===== src/rtl/spi_cfg_pkg.sv =====
// Shared widths, register map and controller state encoding for the SPI
// configuration master.
package spi_cfg_pkg;

  localparam int unsigned FRAME_W = 16;
  localparam int unsigned ADDR_W  = 7;
  localparam int unsigned DATA_W  = 8;

  localparam logic [ADDR_W-1:0] ADDR_EN_OUT_LO = 7'h00;
  localparam logic [ADDR_W-1:0] ADDR_EN_OUT_HI = 7'h01;
  localparam logic [ADDR_W-1:0] ADDR_EN_PWM_LO = 7'h02;
  localparam logic [ADDR_W-1:0] ADDR_EN_PWM_HI = 7'h03;
  localparam logic [ADDR_W-1:0] ADDR_DUTY      = 7'h04;
  localparam logic [ADDR_W-1:0] ADDR_MAX       = 7'h04;

  typedef enum logic [2:0] {
    StIdle,
    StSetup,
    StShift,
    StHold,
    StGap
  } state_e;

endpackage


===== src/rtl/sync_fifo.sv =====
// Single-clock FIFO with registered occupancy count; DEPTH must be a power of two.
module sync_fifo #(
  parameter int unsigned WIDTH = 15,
  parameter int unsigned DEPTH = 4
) (
  input  logic             clk,
  input  logic             rst,
  input  logic             push,
  input  logic [WIDTH-1:0] wdata,
  input  logic             pop,
  output logic [WIDTH-1:0] rdata,
  output logic             full,
  output logic             empty
);

  localparam int unsigned AW = (DEPTH > 1) ? $clog2(DEPTH) : 1;

  logic [WIDTH-1:0] mem [DEPTH];
  logic [AW-1:0]    wr_ptr_q, rd_ptr_q;
  logic [AW:0]      count_q;
  logic             do_push, do_pop;

  assign full    = (count_q == (AW+1)'(DEPTH));
  assign empty   = (count_q == '0);
  assign do_push = push & ~full;
  assign do_pop  = pop & ~empty;
  assign rdata   = mem[rd_ptr_q];

  always_ff @(posedge clk or posedge rst) begin
    if (rst) begin
      wr_ptr_q <= '0;
      rd_ptr_q <= '0;
      count_q  <= '0;
    end else begin
      if (do_push) wr_ptr_q <= wr_ptr_q + 1'b1;
      if (do_pop)  rd_ptr_q <= rd_ptr_q + 1'b1;
      case ({do_push, do_pop})
        2'b10:   count_q <= count_q + 1'b1;
        2'b01:   count_q <= count_q - 1'b1;
        default: count_q <= count_q;
      endcase
    end
  end

  always_ff @(posedge clk) begin
    if (do_push) mem[wr_ptr_q] <= wdata;
  end

endmodule


===== src/rtl/spi_cfg_master.sv =====
// Buffers register-write requests and serialises each as a 16-bit SPI mode-0
// write frame (1, addr[6:0], data[7:0]) on registered nCS/SCLK/COPI outputs.
module spi_cfg_master
  import spi_cfg_pkg::*;
#(
  parameter int unsigned CLK_DIV    = 4,
  parameter int unsigned FIFO_DEPTH = 4,
  parameter int unsigned CS_SETUP   = 2,
  parameter int unsigned CS_HOLD    = 2,
  parameter int unsigned CS_IDLE    = 2
) (
  input  logic              clk,
  input  logic              rst,
  input  logic              in_valid,
  output logic              in_ready,
  input  logic [ADDR_W-1:0] in_addr,
  input  logic [DATA_W-1:0] in_data,
  output logic              nCS,
  output logic              SCLK,
  output logic              COPI,
  output logic              busy,
  output logic              err,
  output logic [7:0]        frames_sent
);

  state_e               state_q, state_d;
  logic [7:0]           cnt_q, cnt_d;
  logic [3:0]           bit_q, bit_d;
  logic                 phase_q, phase_d;
  logic [FRAME_W-1:0]   shreg_q, shreg_d;
  logic [7:0]           frames_q, frames_d;
  logic                 err_q, ncs_q, sclk_q, copi_q;
  logic                 ncs_d, sclk_d, copi_d;

  logic                 accept, legal, pop, fifo_full, fifo_empty;
  logic [FRAME_W-2:0]   fifo_rdata;

  assign accept = in_valid & in_ready;
  assign legal  = (in_addr <= ADDR_MAX);

  sync_fifo #(
    .WIDTH (FRAME_W - 1),
    .DEPTH (FIFO_DEPTH)
  ) u_fifo (
    .clk   (clk),
    .rst   (rst),
    .push  (accept & legal),
    .wdata ({in_addr, in_data}),
    .pop   (pop),
    .rdata (fifo_rdata),
    .full  (fifo_full),
    .empty (fifo_empty)
  );

  always_comb begin
    state_d  = state_q;
    cnt_d    = cnt_q + 8'd1;
    bit_d    = bit_q;
    phase_d  = phase_q;
    shreg_d  = shreg_q;
    frames_d = frames_q;
    pop      = 1'b0;
    ncs_d    = 1'b1;
    sclk_d   = 1'b0;
    copi_d   = 1'b0;
    unique case (state_q)
      StIdle: begin
        cnt_d = '0;
        if (!fifo_empty) begin
          pop     = 1'b1;
          shreg_d = {1'b1, fifo_rdata};
          state_d = StSetup;
        end
      end
      StSetup: begin
        ncs_d  = 1'b0;
        copi_d = shreg_q[FRAME_W-1];
        if (cnt_q == 8'(CS_SETUP - 1)) begin
          state_d = StShift;
          cnt_d   = '0;
          bit_d   = '0;
          phase_d = 1'b0;
        end
      end
      StShift: begin
        ncs_d  = 1'b0;
        sclk_d = phase_q;
        copi_d = shreg_q[FRAME_W-1];
        if (cnt_q == 8'(CLK_DIV - 1)) begin
          cnt_d = '0;
          if (!phase_q) begin
            phase_d = 1'b1;
          end else begin
            // Shift at the end of the high phase so COPI moves with SCLK falling.
            phase_d = 1'b0;
            if (bit_q == 4'd15) begin
              state_d = StHold;
            end else begin
              bit_d   = bit_q + 4'd1;
              shreg_d = {shreg_q[FRAME_W-2:0], 1'b0};
            end
          end
        end
      end
      StHold: begin
        ncs_d  = 1'b0;
        copi_d = shreg_q[FRAME_W-1];
        if (cnt_q == 8'(CS_HOLD - 1)) begin
          state_d  = StGap;
          cnt_d    = '0;
          frames_d = frames_q + 8'd1;
        end
      end
      StGap: begin
        // The IDLE pop cycle also keeps nCS high, so GAP covers CS_IDLE-1 cycles.
        if (cnt_q >= 8'(CS_IDLE - 2)) state_d = StIdle;
      end
      default: state_d = StIdle;
    endcase
  end

  always_ff @(posedge clk or posedge rst) begin
    if (rst) begin
      state_q  <= StIdle;
      cnt_q    <= '0;
      bit_q    <= '0;
      phase_q  <= 1'b0;
      shreg_q  <= '0;
      frames_q <= '0;
      err_q    <= 1'b0;
      ncs_q    <= 1'b1;
      sclk_q   <= 1'b0;
      copi_q   <= 1'b0;
    end else begin
      state_q  <= state_d;
      cnt_q    <= cnt_d;
      bit_q    <= bit_d;
      phase_q  <= phase_d;
      shreg_q  <= shreg_d;
      frames_q <= frames_d;
      err_q    <= accept & ~legal;
      ncs_q    <= ncs_d;
      sclk_q   <= sclk_d;
      copi_q   <= copi_d;
    end
  end

  assign in_ready    = ~fifo_full;
  assign busy        = (state_q != StIdle) | ~fifo_empty;
  assign err         = err_q;
  assign frames_sent = frames_q;
  assign nCS         = ncs_q;
  assign SCLK        = sclk_q;
  assign COPI        = copi_q;

endmodule

===== config.mk =====
export PLATFORM = asap7
export DESIGN_NAME = spi_cfg_master
export DESIGN_NICKNAME = d
export VERILOG_FILES = /design/src/rtl/spi_cfg_pkg.sv /design/src/rtl/sync_fifo.sv /design/src/rtl/spi_cfg_master.sv
export SDC_FILE = /design/constraint.sdc
export NUM_CORES = 1
export LEC_CHECK = 0
export BUFFER_PORTS_ARGS = -buffer_cell BUFx2_ASAP7_75t_R
export CAP_MARGIN = 30
export CORE_ASPECT_RATIO = 1.5
export CORE_MARGIN = 2
export CORE_UTILIZATION = 25
export CORNER = BC
export DETAILED_ROUTE_END_ITERATION = 7
export SYNTH_ARGS = -nofsm -noshare
export SYNTH_HDL_FRONTEND = slang
export SYNTH_HIERARCHICAL = 1
export SYNTH_MINIMUM_KEEP_SIZE = 0
export SYNTH_SLANG_ARGS = --single-unit

===== constraint.sdc =====
# times in ps, capacitances in fF
create_clock -name clk -period 690 [get_ports clk]
set_input_delay 69 -clock clk [delete_from_list [all_inputs] [get_ports clk]]
set_output_delay 69 -clock clk [all_outputs]
set_load 3 [all_outputs]

==> results of run 1 <==
==> power groups by stage <==
stage | Sequential, uW | Clock [uW] | Combinational, uW
after global routing | 306 | 186 | 119
after global placement | 312 | 0 | 113
after floorplan | 302 | 0 | 113
final | 304 | 175 | 113
after detailed placement | 312 | 0 | 113
after CTS | 305 | 179 | 114
==> path summary, 6_finish.rpt <==
| check | start | cells after the start | endpoint | slack (ps) |
|---|---|---|---|---|
| setup reg to reg | u_fifo/count_q[1] | 8 | u_fifo/mem[0][3] | 383 |
| min in group clk | in_valid | 2 | err | 37 |
| hold reg to reg | bit_q[3] | 1 | bit_q[3] | 39 |
| hold / removal | rst | 2 | u_fifo/wr_ptr_q[0] | 33 |
| setup / recovery | u_fifo/count_q[1] | 8 | u_fifo/mem[0][3] | 383 |
| max in group asynchronous | rst | 3 | nCS | 582 |
==> routing by layer <==
metal  up-vias  GRT usage [%]  wire length (um)
M7           -              0                 0
M6           0              0                 0
M5           0          1.025                27
M4          21          1.039                79
M3         170          7.479               736
M2        2855          8.293               634
M1        2038              -                 -
==> stage by stage <==
step | utilization, % | hold WS (ps) | power (uW) | area, sq um
CTS | 28.19 | 30.55 | 597.0 | 90.56
global route | 28.27 | 30.44 | 611.7 | 90.82
floorplan | - | 37.28 | 415.0 | 83.81
finish | 28.27 | 32.51 | 593.2 | 90.82
global placement | 27.14 | 39.15 | 424.8 | 87.19
detailed placement | 27.22 | 38.86 | 425.4 | 87.45
==> cell type report <==
type,instances,area [sq um]
Fill cell,1468,230.4
Multi-Input combinational cell,386,38.21
Sequential cell,111,36.83
Tap cell,162,4.724
Timing Repair Buffer,35,2.960
Inverter,63,2.756
Tie cell,51,2.231
Clock buffer,10,1.750
Clock inverter,6,1.356
==> logic make-up (layout without fill, tap and decap cells) <==
family	Yosys count	in the layout	synth area share [%]
simple gates	207	207	22.89
compound gates	165	165	21.10
flops	111	111	45.10
buf+inv	105	114	7.999
xor+xnor	14	14	2.803
other cells	2	51	0.1071
==> state kept, by name (all words and copies together) (netlist names) <==
register,count
COPI,1
SCLK,1
bit_q,4
cnt_q,8
err,1
frames_sent,8
nCS,1
phase_q,1
shreg_q,16
state_q,3
u_fifo/count_q,3
u_fifo/mem,60
u_fifo/rd_ptr_q,2
u_fifo/wr_ptr_q,2
==> cells in the final DEF, fill, tap and decap left out, types with 2 or more instances in the layout <==
cell type / netlist / final
OR2x2: 7 / 7
AO21x1: 50 / 50
AND4x1: 6 / 6
OA31x2: 2 / 2
NAND2x2: 2 / 2
BUFx8: 0 / 10
BUFx2: 25 / 31
DFFASRHQNx1: 51 / 51
AO21x2: 10 / 10
XNOR2x2: 9 / 9
INVx8: 0 / 2
OA211x2: 22 / 22
OR3x1: 8 / 8
XOR2x2: 2 / 2
AO32x1: 2 / 2
OA21x2: 66 / 66
AND2x2: 12 / 12
TIEHIx1: 2 / 51
XNOR2x1: 3 / 3
BUFx12f: 1 / 2
CKINVDCx8: 0 / 2
NOR2x1: 36 / 36
INVx1: 63 / 63
OAI21x1: 7 / 7
NAND2x1: 91 / 91
AND4x2: 3 / 3
AO211x2: 2 / 2
DFFHQNx1: 60 / 60
BUFx3: 11 / 2
AND3x1: 31 / 31
OR4x1: 5 / 5
OR5x1: 3 / 3
OAI22x1: 2 / 2
==> worst register-to-register path: cells and delay by family, from the launching register on <==
kind / cells / stage delay, ps
AND/OR/NAND/NOR: 5 / 141
flip-flops: 1 / 66
buffers and inverters: 1 / 10
AO/OA/AOI/OAI: 2 / 81
==> results.cfg, run 1 <==
[setup_path]
critPathLaunchType = flip-flop
cp-end-kind = flip-flop
crit_buf_inv = 1
worstPathArrival_ps = 342
critPathRequiredTime_ps = 725
critPathSlowestCell = DFFASRHQNx1
max_stage_delay_ps = 66
cpLargestDelayFamily = simple AND/OR/NAND/NOR gates
crit_type = reg -> reg
path_cells = AND2x2, AND2x2, INVx1, AND3x1, AND3x1, OAI21x1, NAND2x1, OA21x2
crit_path_max_fanout = 30

[clock_tree]
ctsLongestPathBuffers = 2
postCtsSetupBuffers = 0
clkTransAtPathRegs_ps = 19
cts_resized = 0
clkSinkCount = 111
htreeDepth = 3
cts_tree = built
clk_latency_ps = 45
cts.hold.buffers_added = 0
cts_made_buffers = 9
cts-root-buf = BUFx8

[floorplan]
initial_core_util_pct = 25.42
core.rowCount = 81
die_height_um = 26.13
die_area_sq_um = 490.2
die_w_um = 18.76
ioPinCount = 32
core-area_sq_um = 321.2

[drt]
drt_iter0_markers = 132
ant_nets = 0
vias_per_cell = 6.170
detail_route.drc_violations = 0
num_vias = 5084
wl_um = 1478
routedWlPerCell_um = 1.794
firstDrtPassIters = 2

[sta]
finalSetupTns_ps = 0
clock_skew_ps = 3.934
relSlewSlack_pct = 39.13
period_needed_ps = 306.9
fin_ws_ps = 383.1
max_clock_freq_ghz = 3.259
finalCritPeriodShare_pct = 44.47
setup-violations-final = 0
worst_slew_pin_slew_ps = 194.8
rsz0062_at_grt = no
hold_viol = 0
drv_slew = 0

[power_and_ir_drop]
seqPwrFrac_pct = 51.3
vdd_drop_max_mv = 1.889
power_density_nw_per_um2 = 6531
power_switching_share_pct = 29.75
intPower_uw = 416.7
p_leak_uw = 0.05413
pwr-share-clk_pct = 29.6
pwr-share-comb_pct = 19.1
power_switching_uw = 176.5

[outcome]
status = finished clean

[placed_design]
dp_slack_ps = 355.1
routabilityCongestion = 0.5442
dpl.hpwl_um = 1001
numPlacedInstances = 807
portBuffers = 31

[logic_synthesis]
netlist_instances = 604
synth_commonest_cells = 91 x NAND2x1, 66 x OA21x2, 63 x INVx1
syn_area_per_cell_sq_um = 0.1352
synth.area.top_cells = DFFASRHQNx1 24%, DFFHQNx1 21%, NAND2x1 9.7%
synth_flop_cell = DFFHQNx1
synth.yosys.seq_area_share_pct = 45.10
synth_cell_types = 36
ys_ff_latch = 111
synth.largest_area_cell = DFFASRHQNx1
yosys.area.top_type_share_pct = 23.67
netlist_area_sq_um = 81.66
yosysMostFrequentCell = NAND2x1
synthArstFlopShare_pct = 45.95
ys_warn_count = 33

[layout]
stdcell_count = 824
area_growth_pct = 11.21
diodes = 0
drive_gt1_share_pct = 28.55
fin_nets = 675

[global_routing]
grt-ovfl-total = 0
grtUsageTotal_pct = 3.670
grt_pass1_vias = 4654
grt_max_degree = 63
grt_pass1_wl_um = 2337

[job]
drv_cap = 0

[hold_path]
hold_class = in -> async
Note: power is estimated with default switching activity, not from simulation.
==> inputs of run 2 (changes only) <==
==> constraint.sdc (replaced) <==
# times in ps, capacitances in fF
create_clock -name clk -period 270 [get_ports clk]
set_input_delay 27 -clock clk [delete_from_list [all_inputs] [get_ports clk]]
set_output_delay 27 -clock clk [all_outputs]
set_load 3 [all_outputs]
==> results.cfg, run 2 (synthesis gave the netlist of run 1 again) <==
[outcome]
status = finished clean

[setup_path]
crit_type = reg -> reg
r2r-start = u_fifo/count_q[2]
cpLargestDelayFamily = simple AND/OR/NAND/NOR gates
cp-end-kind = flip-flop
crit_buf_inv = 2
critPathRequiredTime_ps = 306
worstPathArrival_ps = 276
crit_top_cell = INVx1
timing.rr.end = u_fifo/mem[1][2]
ff2ff_path_depth = 7
path_cells = INVx1, AND2x2, INVx1, AND3x1, OA211x2, NAND2x2, AO21x2
max_stage_delay_ps = 54
crit_path_max_fanout = 17
critPathSlowestCell = OA211x2
critPathLaunchType = flip-flop
rrSetupSlack_ps = 31

[drt]
vias_per_cell = 5.968
num_vias = 5115
firstDrtPassIters = 3
ant_nets = 0
detail_route.drc_violations = 0
wl_um = 1466
drt_iter0_markers = 116
routedWlPerCell_um = 1.711

[layout]
largestRegisters = u_fifo/mem: 60 flops, shreg_q: 16 flops
largest_reg_flops = 60
drive_gt1_share_pct = 31.94
diodes = 0
max_flop_register = u_fifo/mem
final_common_cell = NAND2x1
area_growth_pct = 14.44
fin_nets = 708
layout_common_cells = 91 x NAND2x1, 66 x OA21x2, 63 x INVx1

[clock_tree]
clkSinkCount = 111
cts-root-buf = BUFx8
cts_resized = 0
cts_made_buffers = 9
ctsLongestPathBuffers = 2
clkTransAtPathRegs_ps = 18
htreeDepth = 3
clk_latency_ps = 46
cts_tree = built

[sta]
hold_viol = 0
worst_slew_pin_slew_ps = 135.3
finalSetupTns_ps = 0
finalCritPeriodShare_pct = 88.68
max_clock_freq_ghz = 4.177
relSlewSlack_pct = 57.71
setup-violations-final = 0
period_needed_ps = 239.4
rsz0062_at_grt = no
drv_slew = 0
clock_skew_ps = 4.797
holdWs_ps = 3.289

[power_and_ir_drop]
vdd_drop_max_mv = 3.858
seqPwrFrac_pct = 50.8
p_leak_uw = 0.05648
power_density_nw_per_um2 = 16150
pwr-share-comb_pct = 20.7
power_switching_uw = 446.4
total_power_uw = 1510
intPower_uw = 1063
pwr-share-clk_pct = 28.6
power_switching_share_pct = 29.57

[global_routing]
grt_pass1_wl_um = 2413
busiest_layer = M2
grtUsageTotal_pct = 3.757
grt_pass1_vias = 4734
grt-ovfl-total = 0
gr-usage-m3_pct = 7.455
use_m4_pct = 1.112
grt_max_degree = 63
m2_usage_pct = 8.862

[floorplan]
initial_core_util_pct = 25.42
die_area_sq_um = 490.2
core.rowCount = 81
die_w_um = 18.76
ioPinCount = 32
core-area_sq_um = 321.2
die_height_um = 26.13

[placed_design]
portBuffers = 31
routabilityCongestion = 0.5368
dpl.hpwl_um = 1047

[job]
drv_cap = 0

[hold_path]
hold_class = in -> async
## run 2: cell count changes in the layout (fill, tap and decap cells not counted)
cell	delta
BUFx2	+17
BUFx3	+14
BUFx6f	+4
BUFx12f	-2
CKINVDCx6p67	+2
INVx8	-2
BUFx4f	+1
BUFx8	-1
CKINVDCx8	-1
INVx3	+1
INVx5	-1
INVx6	+1
## run 2: through the flow
step | util (%) | instances | area, sq um | setup slack, ps
6_report | 29.09 | 857 | 93.46 | 30.58
5_1_grt | 29.09 | 857 | 93.46 | 19.80
4_1_cts | 29.09 | 857 | 93.46 | 30.57
3_5_place_dp | 27.71 | 824 | 89.00 | 16.54
3_3_place_gp | 27.71 | 824 | 89.00 | 17.66
2_1_floorplan | - | 653 | 83.81 | 32.28
## run 2: worst max-delay path by stage
| stage | end | depth (start not counted) | slack (ps) | startpoint |
|---|---|---|---|---|
| floorplan | u_fifo/mem[0][10] | 11 | 32 | u_fifo/count_q[0] |
| global placement | u_fifo/mem[1][5] | 8 | 18 | in_addr[0] |
| detailed placement | u_fifo/mem[1][5] | 8 | 17 | in_addr[0] |
| CTS | u_fifo/mem[1][1] | 7 | 31 | u_fifo/count_q[2] |
| global route | u_fifo/mem[1][1] | 7 | 20 | u_fifo/count_q[2] |
| finish | u_fifo/mem[1][2] | 7 | 31 | u_fifo/count_q[2] |
## run 2: per-layer routing
metal | vias up | wire, um
M1 | 2103 | -
M6 | 0 | 0
M7 | - | 0
M4 | 17 | 73
M2 | 2856 | 647
M5 | 0 | 23
M3 | 139 | 722
## run 2: worst min-delay path, delay by kind of cell
family                 cells  cell delay [ps]
buffers and inverters      3               44
## run 2: repair_timing
action,in CTS,in global routing
setup buffers,0,0
hold endpoints to repair,44,0
hold buffers,17,0
## run 2: area by class of cell
cell class | count | area [sq um]
Timing Repair Buffer | 68 | 5.482
Tap cell | 162 | 4.724
Multi-Input combinational cell | 386 | 38.21
Inverter | 63 | 2.756
Tie cell | 51 | 2.231
Fill cell | 1415 | 227.8
Sequential cell | 111 | 36.83
Clock inverter | 6 | 1.531
Clock buffer | 10 | 1.691
## run 2: power by group through the flow
| stage | registers [uW] | clock network [uW] | logic [uW] |
|---|---|---|---|
| after global placement | 786 | 0 | 306 |
| after CTS | 768 | 437 | 313 |
| after detailed placement | 786 | 0 | 307 |
| after floorplan | 772 | 0 | 288 |
| after global routing | 771 | 457 | 330 |
| final | 766 | 432 | 312 |
